$ cat config.mk
export PLATFORM = asap7
export DESIGN_NAME = mem_arbiter
export DESIGN_NICKNAME = d
export VERILOG_FILES = /design/src/rtl/mem_arbiter.sv
export SDC_FILE = /design/constraint.sdc
export NUM_CORES = 1
export LEC_CHECK = 0
export BUFFER_PORTS_ARGS = -buffer_cell BUFx2_ASAP7_75t_R
export CAP_MARGIN = 20
export CORE_UTILIZATION = 52
export CORNER = WC
export DETAILED_ROUTE_END_ITERATION = 7
export GPL_TIMING_DRIVEN = 0
export MAX_ROUTING_LAYER = M5
export PLACE_DENSITY = 0.82
export SLEW_MARGIN = 10
export SYNTH_ARGS = -nofsm -noshare
export SYNTH_HDL_FRONTEND = slang
export SYNTH_SLANG_ARGS = --single-unit
$ cat constraint.sdc
# times in ps, capacitances in fF
create_clock -name clk_i -period 400 [get_ports clk_i]
set_input_delay 20 -clock clk_i [delete_from_list [all_inputs] [get_ports clk_i]]
set_output_delay 20 -clock clk_i [all_outputs]
set_load 5 [all_outputs]
$ cat src/rtl/mem_arbiter.sv
// mem_arbiter: round-robin arbiter that shares one single-ported, fixed-latency memory
// between the CPU instruction-fetch port and its data-access port.
//
// Each accepted access runs IDLE -> ACCESS (LATENCY cycles) -> DONE (one ack cycle) -> IDLE.
// Address, write enable and write data are latched at grant, so the memory sees stable
// values even if a requester misbehaves and drops its request early.
//
// Ports:
//   clk_i, rst_i               clock; synchronous active-high reset
//   i_req_i, i_addr_i          instruction fetch request (read only) and address
//   i_rdata_o, i_ack_o         fetch data (held until next fetch capture), one-cycle ack
//   d_req_i, d_we_i            data request, 1 = write
//   d_addr_i, d_wdata_i        data address and store data
//   d_rdata_o, d_ack_o         load data (held until next load capture), one-cycle ack
//   mem_en_o, mem_we_o         memory enable / write enable (high only during ACCESS)
//   mem_addr_o, mem_wdata_o    memory address / write data (zero outside ACCESS)
//   mem_rdata_i                memory read data, valid in the last ACCESS cycle
//   busy_o                     high whenever an access is in flight (not IDLE)
module mem_arbiter #(
  parameter int unsigned ADDR_W  = 32,
  parameter int unsigned DATA_W  = 32,
  parameter int unsigned LATENCY = 2
) (
  input  logic              clk_i,
  input  logic              rst_i,

  input  logic              i_req_i,
  input  logic [ADDR_W-1:0] i_addr_i,
  output logic [DATA_W-1:0] i_rdata_o,
  output logic              i_ack_o,

  input  logic              d_req_i,
  input  logic              d_we_i,
  input  logic [ADDR_W-1:0] d_addr_i,
  input  logic [DATA_W-1:0] d_wdata_i,
  output logic [DATA_W-1:0] d_rdata_o,
  output logic              d_ack_o,

  output logic              mem_en_o,
  output logic              mem_we_o,
  output logic [ADDR_W-1:0] mem_addr_o,
  output logic [DATA_W-1:0] mem_wdata_o,
  input  logic [DATA_W-1:0] mem_rdata_i,

  output logic              busy_o
);

  // Counter needs to hold LATENCY-1; keep at least one bit for LATENCY=1.
  localparam int unsigned CntW = (LATENCY > 1) ? $clog2(LATENCY) : 1;
  localparam logic [CntW-1:0] CntInit = CntW'(LATENCY - 1);

  localparam logic GntInstr = 1'b0;
  localparam logic GntData  = 1'b1;

  typedef enum logic [1:0] {
    StIdle,
    StAccess,
    StDone
  } state_e;

  state_e            state_q, state_d;
  logic              gnt_q, gnt_d;
  logic              last_gnt_q, last_gnt_d;
  logic [CntW-1:0]   cnt_q, cnt_d;
  logic [ADDR_W-1:0] addr_q, addr_d;
  logic              we_q, we_d;
  logic [DATA_W-1:0] wdata_q, wdata_d;
  logic [DATA_W-1:0] i_rdata_q, i_rdata_d;
  logic [DATA_W-1:0] d_rdata_q, d_rdata_d;

  // Data wins when it is the only requester, or on a tie when instr was granted last.
  logic win_data;
  assign win_data = d_req_i & (~i_req_i | (last_gnt_q == GntInstr));

  always_comb begin
    state_d    = state_q;
    gnt_d      = gnt_q;
    last_gnt_d = last_gnt_q;
    cnt_d      = cnt_q;
    addr_d     = addr_q;
    we_d       = we_q;
    wdata_d    = wdata_q;
    i_rdata_d  = i_rdata_q;
    d_rdata_d  = d_rdata_q;

    unique case (state_q)
      StIdle: begin
        if (i_req_i || d_req_i) begin
          gnt_d      = win_data;
          last_gnt_d = win_data;
          addr_d     = win_data ? d_addr_i : i_addr_i;
          we_d       = win_data & d_we_i;
          wdata_d    = win_data ? d_wdata_i : '0;
          cnt_d      = CntInit;
          state_d    = StAccess;
        end
      end
      StAccess: begin
        if (cnt_q == '0) begin
          // Writes leave the port's read-data register untouched.
          if (!we_q) begin
            if (gnt_q == GntData) begin
              d_rdata_d = mem_rdata_i;
            end else begin
              i_rdata_d = mem_rdata_i;
            end
          end
          state_d = StDone;
        end else begin
          cnt_d = cnt_q - CntW'(1);
        end
      end
      StDone: begin
        state_d = StIdle;
      end
      default: begin
        state_d = StIdle;
      end
    endcase
  end

  always_ff @(posedge clk_i) begin
    if (rst_i) begin
      state_q    <= StIdle;
      gnt_q      <= GntInstr;
      last_gnt_q <= GntData;
      cnt_q      <= '0;
      addr_q     <= '0;
      we_q       <= 1'b0;
      wdata_q    <= '0;
      i_rdata_q  <= '0;
      d_rdata_q  <= '0;
    end else begin
      state_q    <= state_d;
      gnt_q      <= gnt_d;
      last_gnt_q <= last_gnt_d;
      cnt_q      <= cnt_d;
      addr_q     <= addr_d;
      we_q       <= we_d;
      wdata_q    <= wdata_d;
      i_rdata_q  <= i_rdata_d;
      d_rdata_q  <= d_rdata_d;
    end
  end

  logic in_access;
  logic in_done;
  assign in_access = (state_q == StAccess);
  assign in_done   = (state_q == StDone);

  always_comb begin
    mem_en_o    = in_access;
    mem_we_o    = in_access & we_q;
    mem_addr_o  = in_access ? addr_q : '0;
    mem_wdata_o = in_access ? wdata_q : '0;
    i_ack_o     = in_done & (gnt_q == GntInstr);
    d_ack_o     = in_done & (gnt_q == GntData);
    i_rdata_o   = i_rdata_q;
    d_rdata_o   = d_rdata_q;
    busy_o      = (state_q != StIdle);
  end

endmodule

# Yosys cells after proc, flatten, opt, wreduce, memory -nomap -nowiden

Cells that the tools add are included.

Add/sub/neg operators: 1
Multiply operators: 0
Divide/modulo/power cells: 0
Order comparisons: 0
Eq/ne operators: 4
Shift operators: 0
Muxes and demuxes: 10
Bitwise logic cells: 11
Reductions and logical operators: 9

Operators by type and width:

| kind                  | count |
|---|---|
| $mux W32              | 4 |
| $reduce_and A4 Y1     | 2 |
| $reduce_and A2 Y1     | 3 |
| $and A1 B1 Y1         | 5 |
| $not A1 Y1            | 5 |
| $mux W2               | 2 |
| $ne A2 B2 Y1 const B  | 2 |
| $pmux W2 S2           | 1 |
| $reduce_bool A2 Y1    | 2 |
| $eq A2 B1 Y1 const B  | 1 |
| $eq A2 B2 Y1 const B  | 1 |
| $logic_not A2 Y1      | 1 |
| $mux W1               | 2 |
| $pmux W1 S2           | 1 |
| $logic_or A1 B1 Y1    | 1 |
| $or A1 B1 Y1          | 1 |
| $sub A1 B1 Y1 const B | 1 |

Flip-flop bits (word level): 134
Latch bits: 0
Bits in writable memories: 0
Bits in read-only memories: 0
Output and inout bits: 133
Logic and storage cells: 44
Memories kept: 0

# Logic depth before layout (Yosys ltp)

Gate-level depths: netlist of run 1.

Word-level depth: 4
Mapped depth: 8
Gate-level depth less buffers: 4

# Least setup slack after synthesis of run 1

Ideal clock, no wire load.

Path kind: register to register
Start: register state_q[1]
End: register d_rdata_q[3], in the netlist d_rdata_o[3]
Library setup time: 27.3 ps
Arrival time: 348.9 ps
Required time: 372.7 ps
Path slack: 23.8 ps
Stages on the path, launching flop included: 9
Path buffers: 4
Period minus slack after synthesis: 376.2 ps
Path through: DFFHQNx1 > BUFx6f > INVx2 > OR5x1 > BUFx6f > BUFx12f > NAND2x1 > OA211x2 > BUFx3

Word-level cells in the longest chain between the ends: 2

RTL lines:

| what                        | RTL line | source |
|---|---|---|
| from (decl)                 | 61       | `state_e state_q, state_d;` |
| from (signal assigned)      | 124      | `state_q <= StIdle;` |
| from (signal assigned)      | 134      | `state_q <= state_d;` |
| $eq A2 B1 Y1                | 86       | `unique case (state_q)` |
| $reduce_and A4 Y1 (no line) | --       |  |
| to (signal assigned)        | 142      | `d_rdata_q <= d_rdata_d;` |
| to (decl)                   | 69       | `logic [DATA_W-1:0] d_rdata_q, d_rdata_d;` |

No other way between the ends.
A chain may end at the register's enable or synchronous reset.

# Final worst setup path of run 1

Start: register state_q[0]
End: register i_rdata_q[7], in the netlist i_rdata_o[7]

Word-level cells in the longest chain between the ends: 2

RTL lines:

| what                        | RTL line | source |
|---|---|---|
| $eq A2 B1 Y1                | 86       |  |
| $reduce_and A4 Y1 (no line) | --       |  |
| to (signal assigned)        | 141      | `i_rdata_q <= i_rdata_d;` |
| to (decl)                   | 68       | `logic [DATA_W-1:0] i_rdata_q, i_rdata_d;` |

No other way between the ends.

==> reports/results.txt, run 1 <==
The number of iterations in the first detailed-routing pass is 4. The die is 15.72 µm wide. The proportion of synthesized flip-flops having asynchronous set or reset came out at 0%. The first global-routing pass estimated 4033 µm of wire. The detail route stage leaves a number of antenna-violating nets equal to 0.

Sequential elements use 39.90% of the synthesized area. Global routing used 25.29% of the available M3 tracks. The number of warnings reported in the yosys synthesis log was 1. The run gives 0 as the final global-route overflow total.

Once detailed placement completed, the half-perimeter wirelength came to 1822 µm. The highest-utilization routing layer at the global route stage is M2. The H-tree generated during clock tree synthesis spans 4 levels.

Global placer's final weighted congestion: 0.6221. Clock tree synthesis inserted a total of 17 buffers. The area share of the leading cell type in the synthesized netlist came out at 39.90%. Total global routing track utilization: 16.42%.

At the end of the flow, the number of nets in the layout was 1,381. In the post-synthesis netlist, the biggest area contributors are DFFHQNx1, OA211x2, BUFx2. OpenSTA, run right after detailed placement, puts the worst setup slack at -0.7926 ps.

For this run, the top clock speed supported by timing is 2.444 GHz. For the overall via count from detail_route, the log shows 8,866. The largest net degree at the start of global routing came out at 17. The final reports fail on negative setup slack.

At the pin with the least slew margin, the transition time is 91.28 ps. The die is 15.72 µm tall. The via count of the first global-routing pass was 8,543; the number of port buffers was 264. Clock skew: 8.238 ps. The run gives 97.92 µm² as the netlist area before placement.

At the worst endpoint, the arrival time is 512 ps. The first routing iteration left 208 violations. Clock latency on the worst-skew pair, taken at its later pin, is 123 ps. In this run, placement finished with an instance count of 1,172. STA classifies the critical path startpoint as a register. Synthesis instantiated 20 different standard cells from the library. The critical path capture point type was a register. For this run, design rule violations remaining after detail routing come to 0.

Critical path start-end classification: register to register. Along the worst path, the maximum fanout reaches 10. 266 I/O pins were placed. In the synthesized netlist the dominant register cell turns out to be DFFHQNx1. The total of max-cap violations is 0, and the worst max-slew margin expressed relative to the limit is 71.47%. Counting every sink on the clock net gives 134. For this run, global-route usage on M2 was measured as 25.90%. Total nets after synthesis: 941. INVx1 is the most common cell in the netlist. Relative to the synthesized area, the layout overhead comes to 43.17%.

Across all hold checks on the routed design, the worst slack comes to 4.698 ps. TritonCTS built the clock tree. The synthesized design contains 134 register bits. The number of hold-slack violations in the final timing report is 0. The sequential cells in the finished layout cover a total of 39.07 µm². The worst hold path belongs to the class primary input to register. The number of antenna diodes was 0; the footprint of the multi-input gates was 35.97 µm².

The logs give 247.2 µm² for the die area and 2640 µm for the total routed wirelength. Power spread over the standard cell area amounts to 7027 nW/µm². The setup slack of the critical path after layout is -9.191 ps. The count of endpoints failing setup in the final report was 110; the filler cell count in the final layout was 865. The floorplan has 50 rows.

Clock tree synthesis selected as its root buffer the cell BUFx4. The synthesized netlist cell count is 808, and the time the worst path needs with I/O delays and setup is 409.2 ps. The run gives 2179 nW as the leakage power total. Setup repair after global routing could not meet its margin everywhere.

The synthesized design spends more area on one cell type than any other, namely DFFHQNx1. Data on the critical path is required at its endpoint by 503 ps. The clock passes through at most 2 buffers.

The run finished, with violations left. After synthesis, the mean cell area works out to 0.1212 µm². Share of the clock period used by the worst path after layout: 102.3%. M4 routing resource usage after global routing: 6.004%. The number of standard cells in the layout, taps in and fillers out was 1,361; the post-CTS clock slew at the launch and capture registers of the worst setup and hold paths was 25 ps. The region available for standard cell placement spans 184.4 µm². The fraction of final layout cells with drive strength greater than 1 is 62.33%, and the initial standard-cell utilization of the core is 53.09%. The post-route setup TNS was -320.0 ps.

Counting instances in the post-synthesis netlist gives the leading cell types as INVx1, DFFHQNx1, BUFx2. The max-slew violation total from the final report was 0; the routed wire length per instance was 1.940 µm. After detailed routing, the number of vias per cell comes to 6.514. IR analysis of the VDD net gives a maximum drop of 3.194 mV. Summing internal, switching and leakage power gives 0.9851 mW.
==> layout by cell type, fill, tap and decap left out <==
cell	n
AND2x2	34
AND2x4	1
AND3x1	69
AND4x2	1
AO21x1	1
AO221x1	33
AO32x1	34
AOI21x1	1
BUFx10	17
BUFx12f	11
BUFx2	451
BUFx24	3
BUFx3	137
BUFx4	1
BUFx6f	18
DFFHQNx1	134
INVx1	135
INVx2	2
INVx3	4
INVx5	3
INVx6	3
NAND2x1	64
NAND2x2	1
OA211x2	96
OA21x2	3
OAI21x1	2
OR5x1	2
==> registers in the layout, indices dropped and copies added, names as in the netlist <==
name / cells
d_rdata_o: 32
we_q: 1
cnt_q: 1
addr_q: 32
last_gnt_q: 1
i_rdata_o: 32
state_q: 2
wdata_q: 32
gnt_q: 1
==> final timing paths <==
path                start           end  slack, ps  cells after the start
max reg2reg    state_q[0]  i_rdata_o[7]         -9                      7
min          d_wdata_i[3]    wdata_q[3]          5                      5
max            state_q[0]  i_rdata_o[7]         -9                      7
min reg2reg         cnt_q    state_q[1]         92                      1
==> critical path, cell delays in order, from the launching register on <==
cell,delay (ps)
DFFHQNx1,88
BUFx2,49
OR5x1,80
BUFx6f,44
BUFx12f,37
NAND2x1,18
OA211x2,43
BUFx3,25
==> layout make-up <==
cell class,count,area share [%]
Sequential cell,134,27.87
Multi-Input combinational cell,342,25.66
Timing Repair Buffer,421,22.74
Buffer,195,13.15
Inverter,137,4.295
Clock buffer,22,3.536
Tap cell,100,2.080
Clock inverter,10,0.6760
==> where the power goes <==
part | leakage, nW | internal [mW] | switching [mW]
logic | 1700 | 0.139 | 0.123
registers | 358 | 0.354 | 0.0123
clock network | 120 | 0.218 | 0.137
==> logic make-up after synthesis <==
group / after synthesis / synth area share, %
buf+inv: 332 / 23.44
simple gates: 172 / 15.50
compound gates: 170 / 21.16
flops: 134 / 39.90
==> layer usage <==
| layer | up-vias | routed length, µm |
|---|---|---|
| M5 | 0 | 144 |
| M3 | 697 | 1267 |
| M4 | 160 | 353 |
| M1 | 3460 | - |
| M2 | 4549 | 874 |
| M6 | 0 | 0 |
| M7 | - | 0 |
==> metrics by stage <==
stage,area (µm²),utilization [%]
6_report,140.2,76.01
4_1_cts,138.3,74.99
3_5_place_dp,120.1,65.11
5_1_grt,140.2,76.01
2_1_floorplan,97.92,-
3_3_place_gp,120.1,65.11
==> repair_timing <==
item,CTS,global route
endpoints found under the hold margin,99,16
hold buffers,135,15
setup buffers,3,3
endpoints found under the setup margin,96,178
gates cloned,1,1
pin swaps,5,13
gates resized for setup,97,18
Power figures use the tool's default switching activity.
==> inputs of run 2 (changes only) <==
Settings changed: ABC_AREA set to 1, BUFFER_PORTS_ARGS -buffer_cell BUFx2_ASAP7_75t_R to not set, CORE_UTILIZATION 52 to 64, DONT_BUFFER_PORTS set to 1.
==> run 2 against run 1 <==
Compared with the run above: the flow finishes with violations (negative hold slack, negative setup slack); cell count up 8.4%; largest cell class is now multi-input combinational cells; count of clock-buffer cells in the layout up 3; utilization up 19 points; die area down 6.5%; largest power group is now the clock network; via count up 21%; sequential power about the same.
==> reports/results.txt, run 2 <==
For the total routed wirelength, the log shows 4009 µm (+52%). Of all cell types, the one taking the most synthesized area is DFFHQNx1. The M3 routed wirelength was 2131 µm (+68%). The source of the worst register-to-register timing path is last_gnt_q. The post-synthesis share of cell area spent on and, or, nand and nor gates was 25.68% (+10 points); the time the worst path needs with I/O delays and setup was 417.8 ps (+8.652 ps). The sum of routed wire segments on M2 came out at 1070 µm (+22%).

The tools report the I/O pin total as 266 (unchanged). Largest fanout of any net on the critical path: 10 (unchanged). The root buffer cell chosen for the clock tree is BUFx4.

The relative area change from synthesis to final layout is 45.36%. The wire length of the first global-routing pass is 4276 µm (+6.0%). Fraction of final layout cells with drive strength greater than 1: 49.64% (-13 points). The run gives 517 ps (+5 ps) as the arrival time of data at the critical path endpoint. The endpoint identified for the worst register-to-register timing path is addr_q[30].

In the post-synthesis netlist, the biggest area contributors are DFFHQNx1, NAND3x1, AOI21x1. The netlist area before placement was 111.6 µm² (+14%). The logs give 0.6502 (+4.5%) for the global placer's final weighted congestion and 1.071 mW (+8.7%) for the total power consumption of the routed design. The largest family of logic cells by synthesized area is compound AO/OA/AOI/OAI gates.

The share of the synthesized area in compound gates (AO/OA/AOI/OAI) is 27.35% (+6.2 points), and the placement row count is 48 (-4.0%). Chip height: 15.20 µm (-3.3%). Commonest non-fill, non-tap cell in the layout: BUFx2. The highest-delay cell along the critical path is DFFHQNx1. The synthesized-area fraction occupied by adder cells was 0% (unchanged). The net total in the final layout came out at 1,500 (+8.6%). The tools report the pre-CTS setup slack as -3.164 ps (-2.372 ps). Total global routing track utilization: 18.94% (+2.5 points).

The horizontal extent of the die is 15.20 µm (-3.3%), and the proportion of synthesized flip-flops having asynchronous set or reset is 0% (unchanged). Critical path capture point type: a register. The setup slack of the critical path after layout is -17.84 ps (-8.652 ps). TritonCTS built the clock tree. The routed wire length per instance is 2.716 µm (+40%). The run gives 231.1 µm² (-6.5%) as the die area. By instance count, the leading cell after synthesis is INVx1. Grouping stages by cell kind, the critical path spends the most delay in buffers and inverters. The final global-route overflow total came out at 0 (unchanged). The critical path is of the register to register type. The transition time at the pin with the least slew margin is 116.8 ps (+25.51 ps). The endpoint of the worst hold path is addr_q[12].

The run gives 10,730 (+21%) as the overall via count from detail_route. The run gives 7.926 ps (-0.3119 ps) as the clock skew. For the number of antenna diodes, the log shows 0 (unchanged).

The logs give 1,476 (+8.4%) for the number of standard cells in the layout, taps in and fillers out and 63.50% (-8.0 points) for the worst max-slew margin expressed relative to the limit. The most used flip-flop cell after synthesis is DFFHQNx1. The number of port buffers works out to 0 (-100%). For the number of distinct library cells after synthesis, the log shows 18 (-10%).

The M4 wire length is 527 µm (+49%). The count of nets left with antenna violations after detail routing was 0 (unchanged); the initial standard-cell utilization of the core was 65.33% (+12 points). Stage delay of the slowest cell on the critical path: 80 ps (-8 ps). Average cell area after synthesis: 0.1266 µm² (+4.5%). The logs give 243 (+17%) for the starting DRC count in detailed routing and 499 ps (-4 ps) for the required time at the worst-slack endpoint. For the peak supply drop, the log shows 3.454 mV (+8.1%). The number of cells on the worst hold path is 6 (+1), and the worst hold slack across all endpoints is -25.35 ps (-30.05 ps). The logs give 125 ps (about the same) for the worst-skew pair later-pin latency and 1909 nW (-12%) for the leakage power total. The tools report the max-slew violation total from the final report as 0 (unchanged). The critical path startpoint category is a register. Deepest level of the CTS H-tree: 4 (unchanged). The sequential element share of the synthesized area came out at 35.02% (-4.9 points).

The count of endpoints failing setup in the final report came out at 100 (-9.1%). The top cell types in the final layout, fill and taps aside, are BUFx2, INVx1, DFFHQNx1. The total power per unit cell area works out to 6603 nW/µm² (-6.0%). Share of the clock period used by the worst path after layout: 104.5% (+2.2 points). The run gives -18 ps (-9 ps) as the register-to-register setup slack.

The commonest cells after synthesis are INVx1, DFFHQNx1, AOI21x1. Number of iterations in the first detailed-routing pass: 4 (unchanged). The number of warnings reported in the yosys synthesis log is 1 (unchanged).

The total core area was 170.8 µm² (-7.4%); the number of cells on the worst reg-to-reg path was 8 (+1). Buffer depth of the longest clock path: 2 (unchanged). For the sum of net half-perimeters after detailed placement, the log shows 1889 µm (+3.7%).

The number of vias per cell works out to 7.272 (+12%). The post-CTS clock slew at the launch and capture registers of the worst setup and hold paths was 24 ps (about the same); the number of placed instances, taps included was 977 (-17%). The total nets after synthesis is 1,014 (+7.8%). In this run the most critical hold path is launched from i_addr_i[12].

The worst path buffer plus inverter count is 5 (+1), and the area share of the leading cell type in the synthesized netlist is 35.02% (-4.9 points). The CTS buffer count is 17 (unchanged). The checks that failed: negative hold slack, negative setup slack. For the via count of the first global-routing pass, the log shows 8,537 (-0.070%). The logs give 365 (-58%) for the filler cell count in the final layout and 0 (unchanged) for the total of max-cap violations. The logs give 51 (+51) for the number of hold-slack violations in the final timing report and 134 (unchanged) for the number of sinks handled by clock tree synthesis. The residual DRC count came out at 0 (unchanged). Largest net degree at the start of global routing: 17 (unchanged). Walking the worst path, the cells encountered are INVx1 -> AOI21x1 -> BUFx3 -> BUFx3 -> BUFx2 -> NAND2x1 -> BUFx2 -> AOI21x1. Setup repair after global routing could not meet its margin everywhere. The post-synthesis sequential element count works out to 134 (unchanged). The tools report the synthesized netlist cell count as 881 (+9.0%). Achievable frequency: 2.393 GHz (-2.1%). The worst hold path belongs to the class primary input to register.

The xor and xnor fraction of the mapped netlist area works out to 0% (unchanged). The run finished, with violations left.
## run 2: cell count changes in the layout (fill, tap and decap cells not counted), sizes merged, moves of 27 or more
| cell | delta |
|---|---|
| AOI21 | +129 |
| OAI21 | +127 |
| NAND3 | +97 |
| OA211 | -96 |
| BUF | -74 |
| NOR2 | +74 |
| AND3 | -66 |
| AND2 | -34 |
| AO32 | -34 |
| AO221 | -33 |
| OR2 | +33 |
| NAND2 | -27 |
## run 2: cell families after synthesis
family / after synthesis
compound gates: 262
simple gates: 244
buf+inv: 241
flops: 134
## run 2: report_power, final
| group | switching, mW | total, mW | internal, mW |
|---|---|---|---|
| clock | 0.140 | 0.393 | 0.253 |
| combinational | 0.195 | 0.314 | 0.118 |
| sequential | 0.0190 | 0.364 | 0.344 |
| total | 0.354 | 1.07 | 0.715 |
## run 2: final cells by class
| class | count | area, µm² | share of cell area [%] |
|---|---|---|---|
| Buffer | 74 | 8.486 | 5.232 |
| Clock buffer | 25 | 5.847 | 3.605 |
| Clock inverter | 7 | 0.9185 | 0.5664 |
| Inverter | 167 | 7.348 | 4.531 |
| Multi-Input combinational cell | 508 | 63.44 | 39.12 |
| Sequential cell | 134 | 39.07 | 24.09 |
| Tap cell | 96 | 2.799 | 1.726 |
| Timing Repair Buffer | 465 | 34.26 | 21.13 |
## run 2: layer usage
metal / GRT usage, % / part of all wire [%] / up-vias
M7: - / 0 / -
M6: - / 0 / 0
M5: 4.522 / 7.0 / 0
M4: 7.489 / 13 / 267
M3: 32.20 / 53 / 1164
M2: 26.42 / 27 / 5553
M1: - / - / 3749
## run 2: worst max path at each step
stage | start | end | slack [ps] | cells after the start
after global placement | state_q[0] | addr_q[28] | -2 | 6
after floorplan | state_q[0] | addr_q[26] | 39 | 6
after detailed placement | state_q[0] | addr_q[26] | -3 | 6
final | last_gnt_q | addr_q[30] | -18 | 8
after global routing | state_q[0] | mem_addr_o[17] | -27 | 5
after CTS | state_q[0] | mem_wdata_o[3] | -9 | 5
## run 2: what timing repair did
item	in CTS	in global routing
pin swaps	4	6
hold buffers	204	247
gates cloned	1	5
setup buffers	5	5
hold endpoints to repair	131	113
setup endpoints to repair	119	188
gates resized for setup	107	54
## run 2: worst register-to-register path: cells and delay by family, from the launching register on
family / cells / stage delay, ps
compound gates: 2 / 43
buf+inv: 5 / 239
flops: 1 / 80
simple gates: 1 / 31
## run 2: stage by stage
stage                     hold slack [ps]  util (%)  TNS, ps  area, µm²
after floorplan                     34.22         -        0      111.6
after global placement              34.92     66.97   -4.779      114.4
after detailed placement            35.42     66.97   -15.37      114.4
after CTS                          -79.33     82.71   -252.9      141.2
after global routing               -29.65     94.97    -2104      162.2
final                              -25.35     94.97   -653.3      162.2
==> inputs of run 3 (changes only) <==
Settings changed: HOLD_SLACK_MARGIN set to 5.0.
==> run 3 against run 2 <==
Compared with the run above: fmax shrank 5.0%; hold slack lost 2.0 ps; largest cell class unchanged; die area is the same; the run still ends with negative hold slack, negative setup slack unresolved; non-clock buffer count is 1 higher; utilization about the same; sequential share of layout area about the same; count of clock-buffer cells in the layout did not move.
==> reports/results.txt, run 3 (same netlist as run 2, synthesis figures left out) <==
For the power share of the sequential group, the log shows 33.9% (about the same). The tools report the wire length of the first global-routing pass as 4277 µm (about the same). The total global routing track utilization came out at 18.91% (-0.028 points). The die area is 231.1 µm² (unchanged). The family with the most delay on the worst path was simple AND/OR/NAND/NOR gates. The source of the worst register-to-register timing path was state_q[0]. The cell area after layout is 162.2 µm² (about the same), and the number of hold-slack violations in the final timing report is 52 (+2.0%).

Leaving out fill and tap cells, the most frequent cell in the layout is BUFx2. The run gives -3.164 ps (unchanged) as the pre-CTS setup slack. The checks that failed: negative hold slack, negative setup slack. The peak supply drop came out at 3.615 mV (+4.7%). The final global-route overflow total is 0 (unchanged).

The run gives 10,930 (+1.9%) as the overall via count from detail_route. The placement row count is 48 (unchanged), and the via count of the first global-routing pass is 8,541 (+0.047%). The total power per unit cell area was 6616 nW/µm² (+0.20%).

The starting DRC count in detailed routing was 301 (+24%). The time the worst path needs with I/O delays and setup works out to 439.8 ps (+21.97 ps). The net total in the final layout is 1,501 (+0.067%). The post-placement cell area is 114.4 µm² (unchanged).

The logs give 1911 nW (+0.10%) for the leakage power total and 4 (unchanged) for the deepest level of the CTS H-tree. The largest fanout of any net on the critical path is 10 (unchanged). Net switching power figure: 0.3568 mW (+0.81%). The number of vias per cell was 7.402 (+1.8%). The sum of net half-perimeters after detailed placement came out at 1889 µm (unchanged). The tools report the worst max-slew margin expressed relative to the limit as 63.61% (+0.11 points). The routed wire length per instance was 2.753 µm (+1.4%).

The library cells used most frequently in the layout, excluding fill and tap cells, are BUFx2, INVx1, DFFHQNx1. The logs give 134 (unchanged) for the number of sinks handled by clock tree synthesis and 551 ps (+34 ps) for the arrival time of data at the critical path endpoint. The signal on the critical path passes through BUFx2 -> NAND2x2 -> NOR2x2 -> BUFx6f -> BUFx4f -> NAND3x1 -> AOI21x1.

The highest-delay cell along the critical path was DFFHQNx1. STA classifies the critical path endpoint as a register. The critical path start-end classification was register to register.

The horizontal extent of the die came out at 15.20 µm (unchanged). The fraction of final layout cells with drive strength greater than 1 was 49.67% (about the same). The post-route setup TNS came out at -930.9 ps (-277.7 ps). The relative area change from synthesis to final layout is 45.43% (about the same), and the total power consumption of the routed design is 1.073 mW (+0.25%). Clock skew: 7.277 ps (-0.6492 ps). The worst hold slack across all endpoints is -27.40 ps (-2.046 ps), and the setup slack of the critical path after layout is -39.82 ps (-21.97 ps). The total core area was 170.8 µm² (unchanged); the stage delay of the slowest cell on the critical path was 92 ps (+12 ps).

The endpoint identified for the worst register-to-register timing path is wdata_q[15]. Setup repair after global routing could not meet its margin everywhere. Number of port buffers: 0 (unchanged).

The logs give 17 (unchanged) for the CTS buffer count and 134 (+34%) for the count of endpoints failing setup in the final report. The largest net degree at the start of global routing is 17 (unchanged), and the global placer's final weighted congestion is 0.6502 (unchanged). The share of the core filled with cells is 95.01% (about the same), and the total routed wirelength is 4066 µm (+1.4%). The post-CTS clock slew at the launch and capture registers of the worst setup and hold paths was 25 ps (about the same); the chip height was 15.20 µm (unchanged).

The type of the most critical hold path was primary input to register. The total of max-cap violations came out at 0 (unchanged). The tools report the count of nets left with antenna violations after detail routing as 0 (unchanged). The run gives 29.2% (about the same) as the combinational share of power. The required time at the worst-slack endpoint is 511 ps (+12 ps), and the number of cells on the worst reg-to-reg path is 7 (-1). The flow ran to the end, but the final reports show violations. The register-to-register setup slack was -40 ps (-22 ps); the switching part of the total was 33.24% (+0.18 points). The logic depth of the worst path, buffers included is 7 (-1).

Tracing the worst setup path back leads to its startpoint at state_q[0]. The run gives 977 (unchanged) as the number of placed instances, taps included. The worst path buffer plus inverter count is 3 (-2). The critical path ends at wdata_q[15].

The run gives 357 (-2.2%) as the filler cell count in the final layout. The clock share of power came out at 36.9% (+0.2 points). The transition time at the pin with the least slew margin works out to 116.4 ps (-0.3557 ps).

The tools report the max-slew violation total from the final report as 0 (unchanged). The run gives 4 (unchanged) as the number of iterations in the first detailed-routing pass. Clock tree synthesis selected as its root buffer the cell BUFx4. The buffer depth of the longest clock path was 2 (unchanged); the worst-skew pair later-pin latency was 124 ps (about the same). The number of standard cells in the layout, taps in and fillers out came out at 1,477 (+0.068%). Achievable frequency: 2.274 GHz (-5.0%).

TritonCTS built the clock tree. The I/O pin total is 266 (unchanged), and the residual DRC count is 0 (unchanged). The internal power consumption was 0.7147 mW (about the same); the share of the clock period used by the worst path after layout was 110.0% (+5.5 points). The number of antenna diodes is 0 (unchanged). The critical path startpoint category was a register. Initial standard-cell utilization of the core: 65.33% (unchanged).
==> run 3: changes by cell type in the layout (fill, tap and decap cells not counted), sizes merged <==
cell | before | now
BUF | 564 | 565
==> run 3: power by group through the flow <==
stage / combinational (mW) / clock [mW] / sequential (mW)
after global placement: 0.195 / 0 / 0.367
after CTS: 0.249 / 0.389 / 0.361
after detailed placement: 0.199 / 0 / 0.367
after global routing: 0.320 / 0.404 / 0.364
final: 0.314 / 0.396 / 0.364
after floorplan: 0.179 / 0 / 0.366
==> run 3: repair_timing <==
action | CTS | global route
gates resized for setup | 107 | 52
setup buffers | 5 | 5
endpoints found under the setup margin | 119 | 190
gates cloned | 1 | 5
pin swaps | 4 | 5
hold endpoints to repair | 131 | 115
hold buffers | 205 | 247
==> run 3: worst min path at each step <==
stage | startpoint | endpoint | slack (ps) | cells after the start
after floorplan | d_addr_i[10] | addr_q[10] | 34 | 2
after global placement | d_addr_i[3] | addr_q[3] | 35 | 2
after detailed placement | d_addr_i[12] | addr_q[12] | 35 | 2
after CTS | i_addr_i[15] | addr_q[15] | -79 | 4
after global routing | i_addr_i[17] | addr_q[17] | -30 | 6
final | i_addr_i[19] | addr_q[19] | -27 | 6
==> run 3: per-layer routing <==
metal,vias up,GRT usage (%),wire length (µm)
M7,-,-,0
M6,0,-,0
M5,0,4.522,261
M4,248,7.764,542
M3,1181,32.10,2136
M2,5753,26.17,1126
M1,3751,-,-
==> run 3: layout make-up <==
| class | instances | area, µm² | share of cell area (%) |
|---|---|---|---|
| multi-input combinational | 508 | 63.44 | 39.10 |
| timing repair buffer | 466 | 34.39 | 21.20 |
| clock buffer | 25 | 5.847 | 3.604 |
| clock inverter | 7 | 0.9185 | 0.5661 |
| sequential | 134 | 39.07 | 24.08 |
| tap | 96 | 2.799 | 1.725 |
| buffer | 74 | 8.427 | 5.194 |
| inverter | 167 | 7.348 | 4.529 |
==> run 3: worst min-delay path, delay by kind of cell <==
kind            cells  cell delay (ps)
buf+inv             4               74
compound gates      2               25
